--- src/rtl/tmds_pkg.sv ---
// Shared TMDS word-alignment definitions: word width, control symbols,
// control-symbol detector and the per-lane alignment state encoding.
package tmds_pkg;

  localparam int TMDS_WORD_W = 10;

  localparam logic [TMDS_WORD_W-1:0] CTRL_00 = 10'h354;
  localparam logic [TMDS_WORD_W-1:0] CTRL_01 = 10'h0AB;
  localparam logic [TMDS_WORD_W-1:0] CTRL_10 = 10'h154;
  localparam logic [TMDS_WORD_W-1:0] CTRL_11 = 10'h2AB;

  typedef enum logic [1:0] {
    SEARCH = 2'd0,
    SETTLE = 2'd1,
    LOCKED = 2'd2
  } lane_state_t;

  function automatic logic is_ctrl(input logic [TMDS_WORD_W-1:0] w);
    case (w)
      CTRL_00, CTRL_01, CTRL_10, CTRL_11: is_ctrl = 1'b1;
      default:                            is_ctrl = 1'b0;
    endcase
  endfunction

endpackage

--- src/rtl/tmds_lane_aligner.sv ---
// One TMDS lane: IN_WIDTH-to-10 gearbox with bit slip, control-run based
// word alignment FSM, lock tracking and slip offset counter.
module tmds_lane_aligner
  import tmds_pkg::*;
#(
  parameter int IN_WIDTH     = 4,
  parameter int CTRL_RUN     = 8,
  parameter int SEARCH_WORDS = 32,
  parameter int LOSS_WORDS   = 4096,
  parameter int SETTLE_WORDS = 2
) (
  input  logic                   clk_shift_half,
  input  logic                   rst_n,
  input  logic                   align_en,
  input  logic                   slip_req,
  input  logic [IN_WIDTH-1:0]    d,
  output logic [TMDS_WORD_W-1:0] word_o,
  output logic                   word_valid,
  output logic                   locked,
  output logic [3:0]             bit_offset
);

  localparam int BUF_W  = TMDS_WORD_W + IN_WIDTH - 1;
  localparam int FILL_W = $clog2(BUF_W + 1);
  localparam int RUN_W  = $clog2(CTRL_RUN + 1);
  localparam int SRCH_W = $clog2(SEARCH_WORDS + 1);
  localparam int SETL_W = $clog2(SETTLE_WORDS + 1);
  localparam int LOSS_W = $clog2(LOSS_WORDS + 1);

  logic [BUF_W-1:0]       buf_r, cat_s, rem_s;
  logic [FILL_W-1:0]      fill_r, fill_s, fill_nx;
  logic                   slip_s, emit_s, auto_slip_r, auto_nx;
  logic [TMDS_WORD_W-1:0] word_s;
  lane_state_t            state_r, state_nx;
  logic [RUN_W-1:0]       run_r, run_nx;
  logic [SRCH_W-1:0]      win_r, win_nx;
  logic [SETL_W-1:0]      settle_r, settle_nx;
  logic [LOSS_W-1:0]      loss_r, loss_nx;
  logic                   locked_nx;

  // Gearbox: append new bits above the fill, drop the oldest bit on a slip, then peel off a word
  always_comb begin
    slip_s = slip_req | (auto_slip_r & align_en);
    cat_s  = buf_r | (BUF_W'(d) << fill_r);
    fill_s = fill_r + FILL_W'(IN_WIDTH);
    if (slip_s) begin
      cat_s  = cat_s >> 1;
      fill_s = fill_s - FILL_W'(1);
    end else begin
      cat_s  = cat_s;
    end
    emit_s = (fill_s >= FILL_W'(TMDS_WORD_W));
    word_s = cat_s[TMDS_WORD_W-1:0];
    if (emit_s) begin
      rem_s   = cat_s >> TMDS_WORD_W;
      fill_nx = fill_s - FILL_W'(TMDS_WORD_W);
    end else begin
      rem_s   = cat_s;
      fill_nx = fill_s;
    end
  end

  // Gearbox state, registered word output and slip offset
  always_ff @(posedge clk_shift_half) begin
    if (!rst_n) begin
      buf_r      <= BUF_W'(0);
      fill_r     <= FILL_W'(0);
      word_o     <= TMDS_WORD_W'(0);
      word_valid <= 1'b0;
      bit_offset <= 4'd0;
    end else begin
      buf_r      <= rem_s;
      fill_r     <= fill_nx;
      word_valid <= emit_s;
      word_o     <= emit_s ? word_s : word_o;
      if (slip_s) begin
        bit_offset <= (bit_offset == 4'd9) ? 4'd0 : bit_offset + 4'd1;
      end else begin
        bit_offset <= bit_offset;
      end
    end
  end

  // Alignment FSM: judges the word being emitted this cycle so locked lines up with word_valid
  always_comb begin
    state_nx  = state_r;
    run_nx    = run_r;
    win_nx    = win_r;
    settle_nx = settle_r;
    loss_nx   = loss_r;
    locked_nx = locked_r_q();
    auto_nx   = 1'b0;
    if (slip_req) begin
      state_nx  = SETTLE;
      run_nx    = RUN_W'(0);
      win_nx    = SRCH_W'(0);
      settle_nx = SETL_W'(0);
      loss_nx   = LOSS_W'(0);
      locked_nx = 1'b0;
    end else if (emit_s) begin
      case (state_r)
        SEARCH: begin
          if (is_ctrl(word_s) && (run_r == RUN_W'(CTRL_RUN - 1))) begin
            state_nx  = LOCKED;
            locked_nx = 1'b1;
            run_nx    = RUN_W'(0);
            win_nx    = SRCH_W'(0);
            loss_nx   = LOSS_W'(0);
          end else if (win_r == SRCH_W'(SEARCH_WORDS - 1)) begin
            win_nx = SRCH_W'(0);
            run_nx = is_ctrl(word_s) ? run_r + RUN_W'(1) : RUN_W'(0);
            if (align_en) begin
              state_nx  = SETTLE;
              auto_nx   = 1'b1;
              run_nx    = RUN_W'(0);
              settle_nx = SETL_W'(0);
            end else begin
              state_nx = SEARCH;
            end
          end else begin
            win_nx = win_r + SRCH_W'(1);
            run_nx = is_ctrl(word_s) ? run_r + RUN_W'(1) : RUN_W'(0);
          end
        end
        SETTLE: begin
          if (settle_r == SETL_W'(SETTLE_WORDS - 1)) begin
            state_nx  = SEARCH;
            settle_nx = SETL_W'(0);
            run_nx    = RUN_W'(0);
            win_nx    = SRCH_W'(0);
          end else begin
            settle_nx = settle_r + SETL_W'(1);
          end
        end
        LOCKED: begin
          if (is_ctrl(word_s)) begin
            loss_nx = LOSS_W'(0);
          end else if (loss_r == LOSS_W'(LOSS_WORDS - 1)) begin
            state_nx  = SEARCH;
            locked_nx = 1'b0;
            loss_nx   = LOSS_W'(0);
            run_nx    = RUN_W'(0);
            win_nx    = SRCH_W'(0);
          end else begin
            loss_nx = loss_r + LOSS_W'(1);
          end
        end
        default: begin
          state_nx  = SEARCH;
          locked_nx = 1'b0;
        end
      endcase
    end else begin
      state_nx = state_r;
    end
  end

  function automatic logic locked_r_q();
    return locked;
  endfunction

  // FSM state, counters, lock flag and the one-cycle auto slip pulse
  always_ff @(posedge clk_shift_half) begin
    if (!rst_n) begin
      state_r     <= SEARCH;
      run_r       <= RUN_W'(0);
      win_r       <= SRCH_W'(0);
      settle_r    <= SETL_W'(0);
      loss_r      <= LOSS_W'(0);
      locked      <= 1'b0;
      auto_slip_r <= 1'b0;
    end else begin
      state_r     <= state_nx;
      run_r       <= run_nx;
      win_r       <= win_nx;
      settle_r    <= settle_nx;
      loss_r      <= loss_nx;
      locked      <= locked_nx;
      auto_slip_r <= auto_nx;
    end
  end

endmodule

--- src/rtl/tmds_word_aligner.sv ---
// TMDS deserialiser back end: one independent word aligner per lane plus a
// registered all-lanes-locked flag.
module tmds_word_aligner
  import tmds_pkg::*;
#(
  parameter int CHANNELS     = 3,
  parameter int IN_WIDTH     = 4,
  parameter int CTRL_RUN     = 8,
  parameter int SEARCH_WORDS = 32,
  parameter int LOSS_WORDS   = 4096,
  parameter int SETTLE_WORDS = 2
) (
  input  logic                            clk_shift_half,
  input  logic                            rst_n,
  input  logic                            align_en,
  input  logic [CHANNELS-1:0]             slip_req,
  input  logic [CHANNELS*IN_WIDTH-1:0]    d,
  output logic [CHANNELS*TMDS_WORD_W-1:0] word_o,
  output logic [CHANNELS-1:0]             word_valid,
  output logic [CHANNELS-1:0]             locked,
  output logic                            all_locked,
  output logic [CHANNELS*4-1:0]           bit_offset
);

  for (genvar c = 0; c < CHANNELS; c++) begin : g_lane
    tmds_lane_aligner #(
      .IN_WIDTH    (IN_WIDTH),
      .CTRL_RUN    (CTRL_RUN),
      .SEARCH_WORDS(SEARCH_WORDS),
      .LOSS_WORDS  (LOSS_WORDS),
      .SETTLE_WORDS(SETTLE_WORDS)
    ) u_lane (
      .clk_shift_half(clk_shift_half),
      .rst_n         (rst_n),
      .align_en      (align_en),
      .slip_req      (slip_req[c]),
      .d             (d[c*IN_WIDTH +: IN_WIDTH]),
      .word_o        (word_o[c*TMDS_WORD_W +: TMDS_WORD_W]),
      .word_valid    (word_valid[c]),
      .locked        (locked[c]),
      .bit_offset    (bit_offset[c*4 +: 4])
    );
  end

  // Registered AND of the per-lane lock flags
  always_ff @(posedge clk_shift_half) begin
    if (!rst_n) begin
      all_locked <= 1'b0;
    end else begin
      all_locked <= &locked;
    end
  end

endmodule

--- config.mk ---
export PLATFORM = asap7
export DESIGN_NAME = tmds_word_aligner
export DESIGN_NICKNAME = d
export VERILOG_FILES = /design/src/rtl/tmds_pkg.sv /design/src/rtl/tmds_lane_aligner.sv /design/src/rtl/tmds_word_aligner.sv
export SDC_FILE = /design/constraint.sdc
export NUM_CORES = 1
export LEC_CHECK = 0
export ABC_AREA = 1
export BUFFER_PORTS_ARGS = -buffer_cell BUFx4_ASAP7_75t_R
export CORE_UTILIZATION = 55
export CORNER = TC
export DETAILED_ROUTE_END_ITERATION = 6
export GPL_TIMING_DRIVEN = 0
export PLACE_DENSITY = 0.75
export RECOVER_POWER = 25
export SETUP_SLACK_MARGIN = 5.0
export SLEW_MARGIN = 20
export SYNTH_ARGS = -nofsm -noshare
export SYNTH_HDL_FRONTEND = slang
export SYNTH_SLANG_ARGS = --single-unit
--- constraint.sdc ---
# times in ps, capacitances in fF
create_clock -name clk_shift_half -period 630 [get_ports clk_shift_half]
set_clock_uncertainty 5 [all_clocks]
set_input_delay 63 -clock clk_shift_half [delete_from_list [all_inputs] [get_ports clk_shift_half]]
set_output_delay 63 -clock clk_shift_half [all_outputs]
set_load 1 [all_outputs]
==> impl_metrics.env <==
export IMPL_endpoint_kind="register"
export IMPL_placed_cells=1749
export IMPL_syn_num_nets=1567
export IMPL_ant_nets=0
export IMPL_final_common_cell="INVx1"
export IMPL_ys_seq_area_frac=0.2936
export IMPL_grt_pass1_vias=11770
export IMPL_finish_net_count=1654
export IMPL_drt_wirelength_per_cell_um=1.852
export IMPL_worst_slew_pin_slew_ps=96.45
export IMPL_cts_buffers=17
export IMPL_synth_top_cell_by_area="DFFHQNx1"
export IMPL_io_pins=67
export IMPL_cts_buffer_depth=2
export IMPL_status="completed"
export IMPL_synthToLayoutAreaGrowth_pct=8.633
export IMPL_clock_sinks=184
export IMPL_critPathMaxFanout=10
export IMPL_critPathRequiredTime_ps=695
export IMPL_arrival_ps=534
export IMPL_hold_viol=0
export IMPL_cts_tree="built"
export IMPL_critPathSlowestCell="DFFHQNx1"
export IMPL_drtIter0Drc=166
export IMPL_hold_path_class="in2reg"
export IMPL_drive_gt1_frac=0.2080
export IMPL_dpl_hpwl_um=2563
export IMPL_diodes=0
export IMPL_die_x_um=20.23
export IMPL_hold_ws_ps=11.24
export IMPL_max_stage_delay_ps=51
export IMPL_fillers=1805
export IMPL_async_flop_share=0
export IMPL_synth_top_area_share=0.2936
export IMPL_cp_common_cell="AOI21x1"
export IMPL_htree_levels=4
export IMPL_synth_seq_cells=184
export IMPL_gp_congestion=0.5579
export IMPL_root_buffer="BUFx4"
export IMPL_die_h_um=20.23
export IMPL_min_period_ps=468.5
export IMPL_grt_usage=0.1007
export IMPL_slew_viol_final=0
export IMPL_max_freq_mhz=2134
export IMPL_fin_crit_sh=0.7437
export IMPL_setup_viol=0
export IMPL_synth_flop_cell="DFFHQNx1"
export IMPL_via_per_inst=7.038
export IMPL_powerDensity_nw_per_um2=4823
export IMPL_p_leak_nw=174.6
export IMPL_wl_m3_um=1679
export IMPL_portBuffers=66
export IMPL_wl_um=3302
export IMPL_mostFrequentLayoutCells="INVx1, DFFHQNx1, NOR2x1, AOI21x1, NAND2x1"
export IMPL_rsz0062_at_grt="no"
export IMPL_cts_setup_buffers=0
export IMPL_dr_wl_m4_um=218
export IMPL_row_count=67
export IMPL_drc=0
export IMPL_relSlewSlack=0.6986
export IMPL_start_util=0.5551
export IMPL_grt_max_degree=17
export IMPL_startpoint_type="register"
export IMPL_dieArea_um2=409.1
export IMPL_synth_area_per_cell_um2=0.1180
export IMPL_vias=12550
export IMPL_ys_top_cells_by_area="DFFHQNx1, AOI21x1, NOR2x1"
export IMPL_clock_latency_ps=88
export IMPL_wl_m2_um=1352
export IMPL_instances_no_fill=1783
export IMPL_cap_violations=0
export IMPL_ir_drop_mv=2.031
export IMPL_setup_tns_ps=0
export IMPL_synth_area_um2=182.7
export IMPL_post_place_ws_ps=139.5
export IMPL_fin_ws_ps=161.5
export IMPL_yosys_warnings=1
export IMPL_ys_types=40
export IMPL_path_cells="OA21x2 > BUFx2 > INVx1 > BUFx3 > NAND2x1 > AOI21x1 > NAND3x1 > NOR2x1 > OAI21x1 > AOI21x1 > BUFx3 > INVx4 > OAI21x1 > AOI21x1"
export IMPL_fp_coreArea_um2=329.2
export IMPL_path_clk_slew_ps=20
export IMPL_overflow=0
export IMPL_first_pass_iters=3
export IMPL_worstSetupPathType="reg2reg"
export IMPL_grt_pass1_wl_um=5468
export IMPL_syn_instance_count=1549
layout make-up:
cell class / count / area, µm² / area share
multi-input combinational: 1036 / 110.8 / 0.5584
tap: 134 / 3.907 / 0.01968
clock buffer: 20 / 4.039 / 0.02035
clock inverter: 12 / 1.094 / 0.005509
buffer: 64 / 5.861 / 0.02953
timing repair buffer: 68 / 6.882 / 0.03467
inverter: 265 / 12.23 / 0.06162
sequential: 184 / 53.65 / 0.2703
through the flow:
| step | power [mW] | area [µm²] | utilization |
|---|---|---|---|
| after CTS | 0.9629 | 198.6 | 0.6032 |
| after global placement | 0.6875 | 193.4 | 0.5874 |
| after global routing | 0.9866 | 198.5 | 0.6030 |
| after floorplan | 0.6459 | 182.7 | - |
| after detailed placement | 0.6890 | 193.4 | 0.5874 |
| final | 0.9574 | 198.5 | 0.6030 |
power by group:
group | leakage (nW) | internal [mW] | switching, mW
logic | 127 | 0.0996 | 0.190
clock network | 7.32 | 0.142 | 0.139
registers | 40.6 | 0.375 | 0.0105
Yosys cell counts, types with 19 or more instances:
cell and count:
INVx1 241, BUFx2 38, AND3x1 54, NOR2x1 182
DFFHQNx1 184, NAND2x1 134, OR3x1 28, NAND3x1 58
AO22x1 31, OAI21x1 132, OA21x2 19, AND2x2 77
AOI21x1 159, AO21x1 59, XOR2x2 25
path summary, 6_finish.rpt:
path	from	end	slack, ps	cells past startpoint
worst min register to register	g_lane[2].u_lane.run_r[3]$_SDFFE_PP0P_	g_lane[2].u_lane.run_r[3]$_SDFFE_PP0P_	49	1
worst min-delay path	slip_req[1]	g_lane[1].u_lane.loss_r[12]$_SDFFE_PP0P_	11	3
worst max-delay path	g_lane[0].u_lane.auto_slip_r$_SDFF_PP0_	g_lane[0].u_lane.loss_r[11]$_SDFFE_PP0P_	161	14
worst max register to register	g_lane[0].u_lane.auto_slip_r$_SDFF_PP0_	g_lane[0].u_lane.loss_r[11]$_SDFFE_PP0P_	161	14
registers in the layout, summed over array words and instances (netlist names):
signal                     cells
all_locked                     1
g_lane.u_lane.auto_slip_r      3
g_lane.u_lane.bit_offset      12
g_lane.u_lane.buf_r           39
g_lane.u_lane.fill_r          12
g_lane.u_lane.locked           3
g_lane.u_lane.loss_r          39
g_lane.u_lane.run_r           12
g_lane.u_lane.settle_r         6
g_lane.u_lane.state_r          6
g_lane.u_lane.win_r           18
g_lane.u_lane.word_o          30
g_lane.u_lane.word_valid       3
what timing repair did:
action | 4_1_cts | 5_1_grt
resized for setup | 0 | 0
hold endpoints to repair | 1 | 1
hold buffers | 1 | 1
routing by layer:
layer,global-route usage,share of wire,vias to the layer above
M1,-,-,5163
M2,0.2344,0.41,6852
M3,0.2120,0.51,478
M4,0.02103,0.066,55
M5,0.01825,0.016,0
M6,0,0,0
M7,0,0,-
critical path: cells and delay by family (launching register included):
kind                   cells  cell delay, ps
and+or+nand+nor            3              69
DFF                        1              51
buffers and inverters      5             186
AOI/OAI and AO/OA          6             132
cells by family after synthesis:
family | Yosys count | synth area share
buf+inv | 329 | 0.09982
simple gates | 587 | 0.3196
xor+xnor | 29 | 0.02545
flops | 184 | 0.2936
compound gates | 420 | 0.2615
(Power assumes the default switching activity.)
